### src/rtl/fifo_pkg.sv
// Shared types and helpers for the packet FIFO.
// Read-mode enum and the occupancy counter width.
package fifo_pkg;

    typedef enum logic {
        FIFO_STD  = 1'b0,
        FIFO_FWFT = 1'b1
    } fifo_mode_e;

    function automatic int count_width(input int depth);
        return $clog2(depth + 1);
    endfunction

endpackage

### src/rtl/fifo_ptr.sv
// Circular pointer that wraps DEPTH-1 -> 0.
// DEPTH does not need to be a power of 2.
module fifo_ptr #(
    parameter int DEPTH = 16,
    localparam int PW = (DEPTH > 1) ? $clog2(DEPTH) : 1
) (
    input  logic          clk,
    input  logic          rst,
    input  logic          inc,
    output logic [PW-1:0] ptr
);

    always_ff @(posedge clk) begin
        if (rst) begin
            ptr <= '0;
        end else if (inc) begin
            ptr <= (ptr == PW'(DEPTH - 1)) ? '0 : ptr + PW'(1);
        end
    end

endmodule

### src/rtl/pkt_fifo.sv
// Parser-to-DMA FIFO with a packet-boundary sideband bit, occupancy and
// complete-packet tracking, and standard or first-word-fall-through read mode.
module pkt_fifo
    import fifo_pkg::*;
#(
    parameter int WIDTH         = 32,
    parameter int DEPTH         = 16,
    parameter int FWFT          = 0,
    parameter int AFULL_THRESH  = 12,
    parameter int AEMPTY_THRESH = 2
) (
    input  logic                          clk,
    input  logic                          rst,
    input  logic [WIDTH-1:0]              wdata,
    input  logic                          wlast,
    input  logic                          wr_en,
    output logic                          full_flag,
    output logic                          almost_full,
    output logic                          overflow,
    output logic [WIDTH-1:0]              rdata,
    output logic                          rlast,
    output logic                          rvalid,
    input  logic                          rd_en,
    output logic                          empty_flag,
    output logic                          almost_empty,
    output logic                          underflow,
    output logic [count_width(DEPTH)-1:0] count,
    output logic [count_width(DEPTH)-1:0] pkt_count,
    output logic                          pkt_avail
);

    localparam int CW = count_width(DEPTH);
    localparam int PW = (DEPTH > 1) ? $clog2(DEPTH) : 1;
    localparam fifo_mode_e MODE = (FWFT != 0) ? FIFO_FWFT : FIFO_STD;

    if (DEPTH < 2) begin : g_bad_depth
        $error("pkt_fifo: DEPTH must be at least 2");
    end
    if (AFULL_THRESH < 1 || AFULL_THRESH > DEPTH) begin : g_bad_afull
        $error("pkt_fifo: AFULL_THRESH must be within 1..DEPTH");
    end
    if (AEMPTY_THRESH < 0 || AEMPTY_THRESH > DEPTH - 1) begin : g_bad_aempty
        $error("pkt_fifo: AEMPTY_THRESH must be within 0..DEPTH-1");
    end

    logic [WIDTH:0]  mem [0:DEPTH-1];
    logic [PW-1:0]   wptr;
    logic [PW-1:0]   rptr;
    logic [WIDTH:0]  head;
    logic            wr_acc;
    logic            rd_acc;
    logic            pkt_inc;
    logic            pkt_dec;

    assign wr_acc  = wr_en && !full_flag;
    assign rd_acc  = rd_en && !empty_flag;
    assign head    = mem[rptr];
    assign pkt_inc = wr_acc && wlast;
    assign pkt_dec = rd_acc && head[WIDTH];

    assign full_flag    = (count == CW'(DEPTH));
    assign empty_flag   = (count == '0);
    assign almost_full  = (count >= CW'(AFULL_THRESH));
    assign almost_empty = (count <= CW'(AEMPTY_THRESH));
    assign pkt_avail    = (pkt_count != '0);

    fifo_ptr #(.DEPTH(DEPTH)) u_wptr (
        .clk (clk),
        .rst (rst),
        .inc (wr_acc),
        .ptr (wptr)
    );

    fifo_ptr #(.DEPTH(DEPTH)) u_rptr (
        .clk (clk),
        .rst (rst),
        .inc (rd_acc),
        .ptr (rptr)
    );

    // Storage is deliberately left out of reset.
    always_ff @(posedge clk) begin
        if (wr_acc) begin
            mem[wptr] <= {wlast, wdata};
        end
    end

    always_ff @(posedge clk) begin
        if (rst) begin
            count     <= '0;
            pkt_count <= '0;
            overflow  <= 1'b0;
            underflow <= 1'b0;
        end else begin
            overflow  <= wr_en && full_flag;
            underflow <= rd_en && empty_flag;
            case ({wr_acc, rd_acc})
                2'b10:   count <= count + CW'(1);
                2'b01:   count <= count - CW'(1);
                default: ;
            endcase
            case ({pkt_inc, pkt_dec})
                2'b10:   pkt_count <= pkt_count + CW'(1);
                2'b01:   pkt_count <= pkt_count - CW'(1);
                default: ;
            endcase
        end
    end

    if (MODE == FIFO_FWFT) begin : g_fwft
        // Last popped entry, shown while the FIFO is empty.
        logic [WIDTH:0] hold;

        always_ff @(posedge clk) begin
            if (rst) begin
                hold <= '0;
            end else if (rd_acc) begin
                hold <= head;
            end
        end

        assign {rlast, rdata} = empty_flag ? hold : head;
        assign rvalid         = !empty_flag;
    end else begin : g_std
        logic [WIDTH-1:0] rdata_q;
        logic             rlast_q;
        logic             rvalid_q;

        always_ff @(posedge clk) begin
            if (rst) begin
                rdata_q  <= '0;
                rlast_q  <= 1'b0;
                rvalid_q <= 1'b0;
            end else begin
                rvalid_q <= rd_acc;
                if (rd_acc) begin
                    {rlast_q, rdata_q} <= head;
                end
            end
        end

        assign rdata  = rdata_q;
        assign rlast  = rlast_q;
        assign rvalid = rvalid_q;
    end

endmodule

### config.mk
export PLATFORM = ihp-sg13g2
export DESIGN_NAME = pkt_fifo
export DESIGN_NICKNAME = d
export VERILOG_FILES = /design/src/rtl/fifo_pkg.sv /design/src/rtl/fifo_ptr.sv /design/src/rtl/pkt_fifo.sv
export SDC_FILE = /design/constraint.sdc
export NUM_CORES = 1
export LEC_CHECK = 0
export BUFFER_PORTS_ARGS = -buffer_cell sg13g2_buf_2
export CORE_MARGIN = 35
export CORE_UTILIZATION = 48
export CTS_CLUSTER_SIZE = 7
export DETAILED_ROUTE_END_ITERATION = 6
export PLACE_DENSITY = 0.67
export SLEW_MARGIN = 25
export SYNTH_ARGS = -nofsm -noshare
export SYNTH_HDL_FRONTEND = slang
export SYNTH_HIERARCHICAL = 1
export SYNTH_SLANG_ARGS = --single-unit
### constraint.sdc
create_clock -name clk -period 2 [get_ports clk]
set_input_delay 0.4 -clock clk [delete_from_list [all_inputs] [get_ports clk]]
set_output_delay 0.4 -clock clk [all_outputs]
set_load 0.005 [all_outputs]
-- Word level (Yosys, flattened, before mapping)
Memories as Yosys holds them, arrays and structs flattened. A register that Yosys moved wholly into a read port is not among the register bits.
Index checks and enable logic that the tools add are counted.
- add/subtract/negate cells: 6
- order comparisons: 2
- equality and inequality tests: 7
- mux-type cells: 8
- reduce and logical (&&, ||, !) cells: 12
- operators with widths (cell ; count):
    $pmux 5 s2 ; 2
    $mux 4 ; 4
    $add 5x1->5 const B ; 2
    $sub 5x1->5 const B ; 2
    $add 4x1->4 const B ; 2
    $eq 4x4->1 const B ; 2
    $logic_and 1x1->1 ; 6
    $eq 5x5->1 const B ; 1
    $ge 5x4->1 const B ; 1
    $le 5x2->1 const B ; 1
    $logic_not 5->1 ; 1
    $reduce_bool 5->1 ; 1
    $eq 2x1->1 const B ; 2
    $eq 2x2->1 const B ; 2
    $reduce_bool 2->1 ; 2
    $logic_not 1->1 ; 2
    $mux 1 ; 2
- flip-flop bits (word level): 54
- memory bits (writable): 528
- bits of input ports: 37
- word-level logic and storage cells: 45
- memories kept: 1
- memory list (memory ; depth ; width ; read ports ; clocked after memory_dff ; wr ports ; line ; RTL):
    mem ; 16 ; 33 ; 1 ; 1 ; 1 ; pkt_fifo.sv:46 ; logic [WIDTH:0] mem [0:DEPTH-1];

-- Depth between registers and ports, before layout
Gate-level depths: netlist of run 1.
- depth after elaboration: 6
- mapped depth: 11
- depth with buffers taken out: 8

-- Modules after synthesis
The synthesis of run 1 kept the hierarchy.
- by module, submodules not included (module ; times used ; cells an instance ; area each (um2) ; sequential area each (um2)):
    pkt_fifo ; 1 ; 1767 ; 48413.6 ; 28119.6
    fifo_ptr ; 2 ; 16 ; 317.5 ; 196.0

-- Least setup slack after synthesis of run 1
OpenSTA, ideal clock, no wires.
- kind: reg-to-reg
- from: register count[0]
- to: register pkt_count[2]
- arrival time: 1374 ps
- slack: 508 ps
- stages on the path, launching flop included: 12
- buffers on the path: 4
- path through: dfrbpq_1 buf_8 or4_1 buf_4 o21ai_1 buf_8 inv_8 and3_1 a22oi_1 buf_8 mux2_1 mux2_1
- cells in the longest elaborated chain, start to end: 6
- elaborated cells between the ends (all ways): 12
- ends and longest elaborated chain (item ; line ; RTL):
    start: declaration ; pkt_fifo.sv:27 ; output logic [count_width(DEPTH)-1:0] count,
    start signal: assignment ; pkt_fifo.sv:98 ; 2'b10: count <= count + CW'(1);
    start signal: assignment ; pkt_fifo.sv:99 ; 2'b01: count <= count - CW'(1);
    $eq 5x5->1 / $logic_not 5->1 (equally long branches) ; pkt_fifo.sv:61, pkt_fifo.sv:62 ;
    $logic_not 1->1, on equally long branches ; pkt_fifo.sv:55, pkt_fifo.sv:56 ;
    $logic_and 1x1->1, on equally long branches ; pkt_fifo.sv:55, pkt_fifo.sv:56 ;
    $logic_and 1x1->1, on equally long branches ; pkt_fifo.sv:58, pkt_fifo.sv:59 ;
    $eq 2x1->1 / $eq 2x2->1 (equally long branches) ; pkt_fifo.sv:102 ; case ({pkt_inc, pkt_dec})
    $pmux 5 s2 / $reduce_bool 2->1 (equally long branches) ; n/a ;
    end signal: assignment ; pkt_fifo.sv:103 ; 2'b10: pkt_count <= pkt_count + CW'(1);
    end signal: assignment ; pkt_fifo.sv:104 ; 2'b01: pkt_count <= pkt_count - CW'(1);
    end: declaration ; pkt_fifo.sv:28 ; output logic [count_width(DEPTH)-1:0] pkt_count,
Several ways; a longest one is shown, not always the timed one.
A chain may end at the register's enable or synchronous reset.

-- Final worst setup path of run 1
- from: register count[2]
- to: memory mem[6][26] (netlist name)
- cells in the longest elaborated chain, start to end: 5
- ends and longest elaborated chain (item ; line ; RTL):
    $eq 5x5->1 ; pkt_fifo.sv:61 ; assign full_flag = (count == CW'(DEPTH));
    $logic_not 1->1 ; pkt_fifo.sv:55 ; assign wr_acc = wr_en && !full_flag;
    $logic_and 1x1->1 ; pkt_fifo.sv:55 ;
    $mux 1 ; pkt_fifo.sv:83 ; if (wr_acc) begin
    $mux 1 (implied by the code) ; pkt_fifo.sv:84 ; mem[wptr] <= {wlast, wdata};
    end: declaration ; pkt_fifo.sv:46 ;
No other way between the ends.

==> flow_metrics.py, run 1 <==
metrics = {
    "sta": {
        "finalHoldViolCount": 0,
        "setup_viol": 0,
        "timing.fmax_mhz": 553.3,
        "totalNegativeSetupSlack_ns": 0,
        "holdWs_ns": 0.2396,
        "slew_viol_final": 0,
        "rsz0062_at_grt": "no",
        "fin_skew_ns": 0.01199,
        "post-route-period-util_pct": 90.37,
        "relSlewSlack_pct": 81.37,
        "drv_fanout": 1,
        "post-route-min-period_ns": 1.807,
        "tightest_slew_ns": 0.4672,
    },
    "detailed_routing": {
        "wl_per_cell_um": 34.27,
        "ant_nets": 0,
        "vias_per_cell": 5.914,
        "wirelength_um": 90530,
        "drc": 0,
        "vias": 15625,
        "first_iter_violations": 527,
        "firstDrtPassIters": 4,
    },
    "worst_setup_path": {
        "path_max_fanout": 8,
        "reg2reg_depth": 8,
        "r2r_slack_ns": 0.19,
        "worstPathArrival_ns": 2.03,
        "worstSetupStartpointType": "flop",
        "r2r-start": "count[2]",
        "rr_endpoint": "mem[6][26]",
        "endpoint_kind": "flop",
        "critical_path_class": "reg -> reg",
        "cp.required_ns": 2.22,
    },
    "power_and_ir_drop": {
        "power_density_mw_per_mm2": 604.2,
        "p_switching_mw": 6.613,
        "swShare_pct": 18.42,
        "p_leak_nw": 2993,
        "ir_worst_vdd_mv": 8.011,
        "combPwrFrac_pct": 13.6,
        "fin_total_pwr_mw": 35.90,
        "internal_power_mw": 29.28,
        "seq_power_share_pct": 52.9,
        "clockPowerShare_pct": 33.5,
    },
    "synthesis": {
        "syn_inst": 1799,
        "ys_types": 37,
        "yosysMostFrequentCell": "dfrbpq_1",
        "yosys-top-cells-count": "582 x dfrbpq_1, 557 x mux2_1, 141 x mux4_1",
        "syn_avg_cell_area_um2": 27.26,
        "synth_seq_area_share_pct": 58.13,
        "synth_area_leaders": "dfrbpq_1 58%, mux2_1 21%, mux4_1 11%",
        "syn_area_mm2": 0.04905,
        "synth-main-ff-cell": "dfrbpq_1",
        "synth_largest_area_cell": "dfrbpq_1",
        "ys_ff_latch": 582,
        "synthDominantCellAreaShare_pct": 58.13,
        "ys_warn_count": 5,
    },
    "run_status": {
        "status": "finished with violations",
        "violations": "max-fanout violations",
    },
    "clocking": {
        "cts_tree": "built",
        "root_buffer": "buf_16",
        "cts_max_level": 4,
        "cts_setup_buffers": 0,
        "insertion_delay_ns": 0.35,
        "cts_made_buffers": 101,
        "cts.sinks": 582,
        "clockBufferDepth": 3,
        "postCtsHoldBufs": 0,
        "clk_pin_slew_ns": 0.02,
        "post_cts_resized": 0,
    },
    "placed_design": {
        "io_buffers": 87,
        "dp_hpwl_um": 67080,
        "globalplace.congestion": 0.4954,
    },
    "final_layout": {
        "final_core_util_pct": 59.32,
        "diodes": 0,
        "area_growth_pct": 21.12,
        "nets": 2667,
        "drive_gt1_share_pct": 11.28,
    },
    "worst_hold_path": {
        "min_from": "wr_en",
        "hp-class": "in -> reg",
        "holdPathStages": 3,
        "hold_end": "overflow",
    },
    "floorplan": {
        "io_pins": 88,
        "std_cell_rows": 83,
        "die_area_mm2": 0.1518,
        "die_height_um": 389.7,
        "core_mm2": 0.1001,
        "die_w_um": 389.7,
        "start_util_pct": 48.98,
        "nWellTaps": 0,
    },
    "global_route": {
        "first_global_vias": 17383,
        "antenna_found_initial": 1,
        "track_usage_pct": 7.708,
        "grt_max_degree": 17,
        "grt_first_pass_wirelength_um": 136000,
        "grt_overflow": 0,
    },
    "job": {
        "drv_cap": 0,
    },
}
## flip-flops by register name, indices dropped and copies added, names as in the netlist
| register | count |
|---|---|
| u_rptr/ptr | 4 |
| overflow | 1 |
| u_wptr/ptr | 4 |
| rdata | 32 |
| pkt_count | 5 |
| rvalid | 1 |
| count | 5 |
| rlast | 1 |
| mem | 528 |
| underflow | 1 |
## critical path, cell delays in order (launching register included)
cell	delay, ns
dfrbpq_1	0.28
nor4_1	0.10
nand2_2	0.06
nand2_2	0.12
nor3_1	0.23
nand2_1	0.38
buf_4	0.22
buf_1	0.13
mux2_1	0.15
## worst max-delay path by stage
stage,startpoint,to,cells past startpoint
floorplan,count[0],pkt_count[2],11
global placement,wr_en,mem[15][18],8
detailed placement,wr_en,mem[15][8],8
CTS,count[2],mem[15][0],9
global route,count[2],mem[15][8],9
finish,count[2],mem[6][26],8
## cell families after synthesis
family	synth area share (%)
multiplexers	31.60
AO/OA/AOI/OAI	1.598
buffers and inverters	4.787
other	0.04439
flip-flops	58.13
XOR/XNOR	0.4735
AND/OR/NAND/NOR	3.370
## per-stage QoR
step / setup WS [ns] / cells / area, µm²
6_report: 0.1926 / 2642 / 59410
5_1_grt: 0.09016 / 2642 / 59410
4_1_cts: 0.2222 / 2642 / 59410
3_5_place_dp: 0.1943 / 2527 / 54230
3_3_place_gp: 0.2551 / 2527 / 54230
2_1_floorplan: 0.5079 / 2378 / 53250
## metal layers
metal   part of all wire (%)  GRT usage, %  vias up  routed length [µm]
Metal2                    52         17.59     7279               46630
Metal1                     -             -     8206                   -
Metal4                   1.0       0.01632        2                 930
Metal3                    47         13.56      138               42960
Metal5                 0.015             0        -                  14
## cell usage in the layout, fill, tap and decap left out, types with 4 or more instances in the layout
| cell type | netlist | final |
|---|---|---|
| o21ai_1 | 21 | 21 |
| tiehi | 3 | 582 |
| xnor2_1 | 7 | 7 |
| buf_2 | 47 | 137 |
| dfrbpq_1 | 582 | 582 |
| buf_16 | 1 | 114 |
| inv_1 | 5 | 6 |
| mux4_1 | 141 | 141 |
| nand2_1 | 100 | 100 |
| nand2b_1 | 4 | 4 |
| nor2_1 | 21 | 21 |
| nor2b_1 | 33 | 33 |
| mux2_1 | 557 | 557 |
| nand3_1 | 5 | 5 |
| nand4_1 | 6 | 6 |
| xor2_1 | 9 | 9 |
| buf_8 | 19 | 15 |
| buf_4 | 47 | 25 |
| nor3_1 | 11 | 11 |
| buf_1 | 95 | 181 |
| a21oi_1 | 58 | 58 |
## cell type report
| type | instances | area, µm² |
|---|---|---|
| sequential | 582 | 28510 |
| clock buffer | 114 | 5171 |
| fill | 4694 | 40740 |
| inverter | 7 | 56.25 |
| clock inverter | 1 | 5.443 |
| timing repair buffer | 358 | 3273 |
| tie | 582 | 4224 |
| multi-input combinational | 998 | 18170 |
## power groups by stage
stage	Clock, mW	Combinational, mW	Sequential (mW)
floorplan	0	3.74	18.8
global placement	0	4.87	19.1
detailed placement	0	4.92	19.2
CTS	12.1	4.95	19.0
global route	12.5	5.36	19.2
finish	12.0	4.87	19.0
Power figures use the tool's default switching activity.
==> inputs of run 2 (changes only) <==
- CTS_BUF_LIST: unset -> sg13g2_buf_4
==> run 2 against run 1 <==
Compared with the run above: the flow still finishes with violations (max-fanout violations); non-clock buffer count up 22; combinational power barely moved; utilization decreased by 2.6 points; global-route usage is essentially flat; clock-buffer cell count grew 15; final cell count is 3.4% higher; clock power is 55% lower; critical path depth grew 1; die area is the same; first-iteration DRC count up 15%; largest cell class unchanged.
==> flow_metrics.py, run 2 (synthesized netlist as in run 1, its figures left out) <==
metrics = {
    "run_status": {
        "status": "finished with violations",
        "violations": "max-fanout violations",
    },
    "detailed_routing": {
        "vias": 15764,
        "first_iter_violations": 605,
        "vias_per_cell": 5.768,
        "wl_per_cell_um": 33.15,
        "firstDrtPassIters": 4,
        "wirelength_um": 90610,
        "metal3_wirelength_um": 43010,
        "wl_metal4_um": 1100,
        "ant_nets": 0,
        "metal2_length_um": 46500,
        "drc": 0,
    },
    "final_layout": {
        "nets": 2710,
        "drive_gt1_share_pct": 12.04,
        "largest_register_ffs": 528,
        "diodes": 0,
        "finish.instance_area_mm2": 0.05680,
        "largest_register": "mem",
        "stdcell_count": 2733,
        "area_growth_pct": 15.80,
        "n_fill_cell": 4988,
        "layout_common_cells": "582 x dfrbpq_1, 582 x tiehi, 557 x mux2_1, 181 x buf_1, 154 x buf_4",
    },
    "power_and_ir_drop": {
        "p_leak_nw": 3035,
        "power_density_mw_per_mm2": 513.4,
        "fin_total_pwr_mw": 29.16,
        "ir_worst_vdd_mv": 4.889,
    },
    "worst_setup_path": {
        "endpoint_kind": "flop",
        "cp_slowest_cell": "nor3_1",
        "r2r-start": "count[2]",
        "rr_endpoint": "mem[15][18]",
        "crit_top_cell": "nand2_2",
        "critical_path_buf_inv_count": 3,
        "critical_path_class": "reg -> reg",
        "cp.required_ns": 2.42,
        "worstPathArrival_ns": 2.22,
        "reg2reg_depth": 9,
        "worst_path_largest_cell_delay_ns": 0.33,
        "crit_chain": "nor4_1 -> nand2_2 -> nand2_2 -> inv_4 -> nand3_1 -> nor3_1 -> buf_4 -> buf_1 -> mux2_1",
        "worstSetupStartpointType": "flop",
        "crit_family": "simple AND/OR/NAND/NOR gates",
        "path_depth": 9,
        "r2r_slack_ns": 0.20,
        "startpoint": "count[2]",
        "path_max_fanout": 8,
    },
    "clocking": {
        "cts_setup_buffers": 0,
        "cts_max_level": 4,
        "cts_made_buffers": 122,
        "cts.sinks": 582,
        "cts_tree": "built",
        "insertion_delay_ns": 0.55,
        "clockBufferDepth": 3,
        "clk_pin_slew_ns": 0.05,
        "root_buffer": "buf_4",
    },
    "floorplan": {
        "start_util_pct": 48.98,
        "die_area_mm2": 0.1518,
        "core_mm2": 0.1001,
        "std_cell_rows": 83,
        "io_pins": 88,
        "die_w_um": 389.7,
        "die_height_um": 389.7,
        "nWellTaps": 0,
    },
    "placed_design": {
        "io_buffers": 87,
        "postPlaceCellArea_mm2": 0.05423,
        "globalplace.congestion": 0.4954,
        "dp_hpwl_um": 67080,
        "dp.cells": 2527,
    },
    "sta": {
        "slew_viol_final": 0,
        "rsz0062_at_grt": "no",
        "post-route-period-util_pct": 90.19,
        "post-route-min-period_ns": 1.804,
        "fin_skew_ns": 0.02209,
        "totalNegativeSetupSlack_ns": 0,
        "setup_viol": 0,
        "holdWs_ns": 0.07713,
        "finalHoldViolCount": 0,
        "relSlewSlack_pct": 81.07,
        "timing.fmax_mhz": 554.4,
        "drv_fanout": 1,
        "tightest_slew_ns": 0.4746,
    },
    "global_route": {
        "track_usage_pct": 7.706,
        "grt_overflow": 0,
        "antenna_found_initial": 1,
        "grt_first_pass_wirelength_um": 136200,
        "grt_max_degree": 17,
        "first_global_vias": 17492,
    },
    "job": {
        "drv_cap": 0,
    },
    "worst_hold_path": {
        "hp-class": "in -> reg",
        "holdPathStages": 2,
        "hold_end": "mem[4][7]",
        "min_from": "wdata[7]",
    },
}
-- run 2: cell count changes in the layout (fill, tap and decap cells not counted), sizes merged --
cell,previous run,this run
inv,8,62
buf,472,487
dlygate4sd3,0,22
-- run 2: layer usage --
layer / vias up / part of all wire [%] / GRT usage, %
Metal4: 2 / 1.2 / 0
Metal2: 7298 / 51 / 17.59
Metal1: 8339 / - / -
Metal3: 125 / 47 / 13.57
Metal5: - / 0.0077 / 0
-- run 2: worst max path at each step --
stage	endpoint	slack (ns)
finish	mem[15][18]	0.20
global route	mem[15][20]	0.07
CTS	pkt_count[3]	0.21
detailed placement	mem[15][8]	0.19
global placement	mem[15][18]	0.26
floorplan	pkt_count[2]	0.51
-- run 2: worst reg2reg max path, stage delays in order (launching register included) --
cell and delay [ns]:
dfrbpq_1 0.28, nor4_1 0.10, nand2_2 0.06, nand2_2 0.12, inv_4 0.05, nand3_1 0.13
nor3_1 0.33, buf_4 0.26, buf_1 0.16, mux2_1 0.18
-- run 2: through the flow --
stage / utilization [%] / setup slack [ns]
floorplan: - / 0.5079
global placement: 54.15 / 0.2551
detailed placement: 54.15 / 0.1943
CTS: 56.41 / 0.2098
global route: 56.72 / 0.07385
finish: 56.72 / 0.1962
-- run 2: power by group --
part / internal (mW) / total [mW] / switching (mW)
Combinational: 2.75 / 4.90 / 2.15
Clock: 2.46 / 5.35 / 2.88
Sequential: 18.2 / 18.9 / 0.707
Total: 23.4 / 29.2 / 5.74
-- run 2: cell type report --
class	instances	area, µm²	share of cell area [%]
Tie cell	582	4224	7.437
Inverter	7	56.25	0.09903
Multi-Input combinational cell	998	18170	31.99
Sequential cell	582	28510	50.20
Timing Repair Buffer	380	3632	6.395
Clock buffer	129	1872	3.297
Clock inverter	55	335.7	0.5910
-- run 2: repair_timing --
item,4_1_cts,5_1_grt
hold endpoints to repair,4,41
hold buffers,3,19
gates resized for setup,0,0
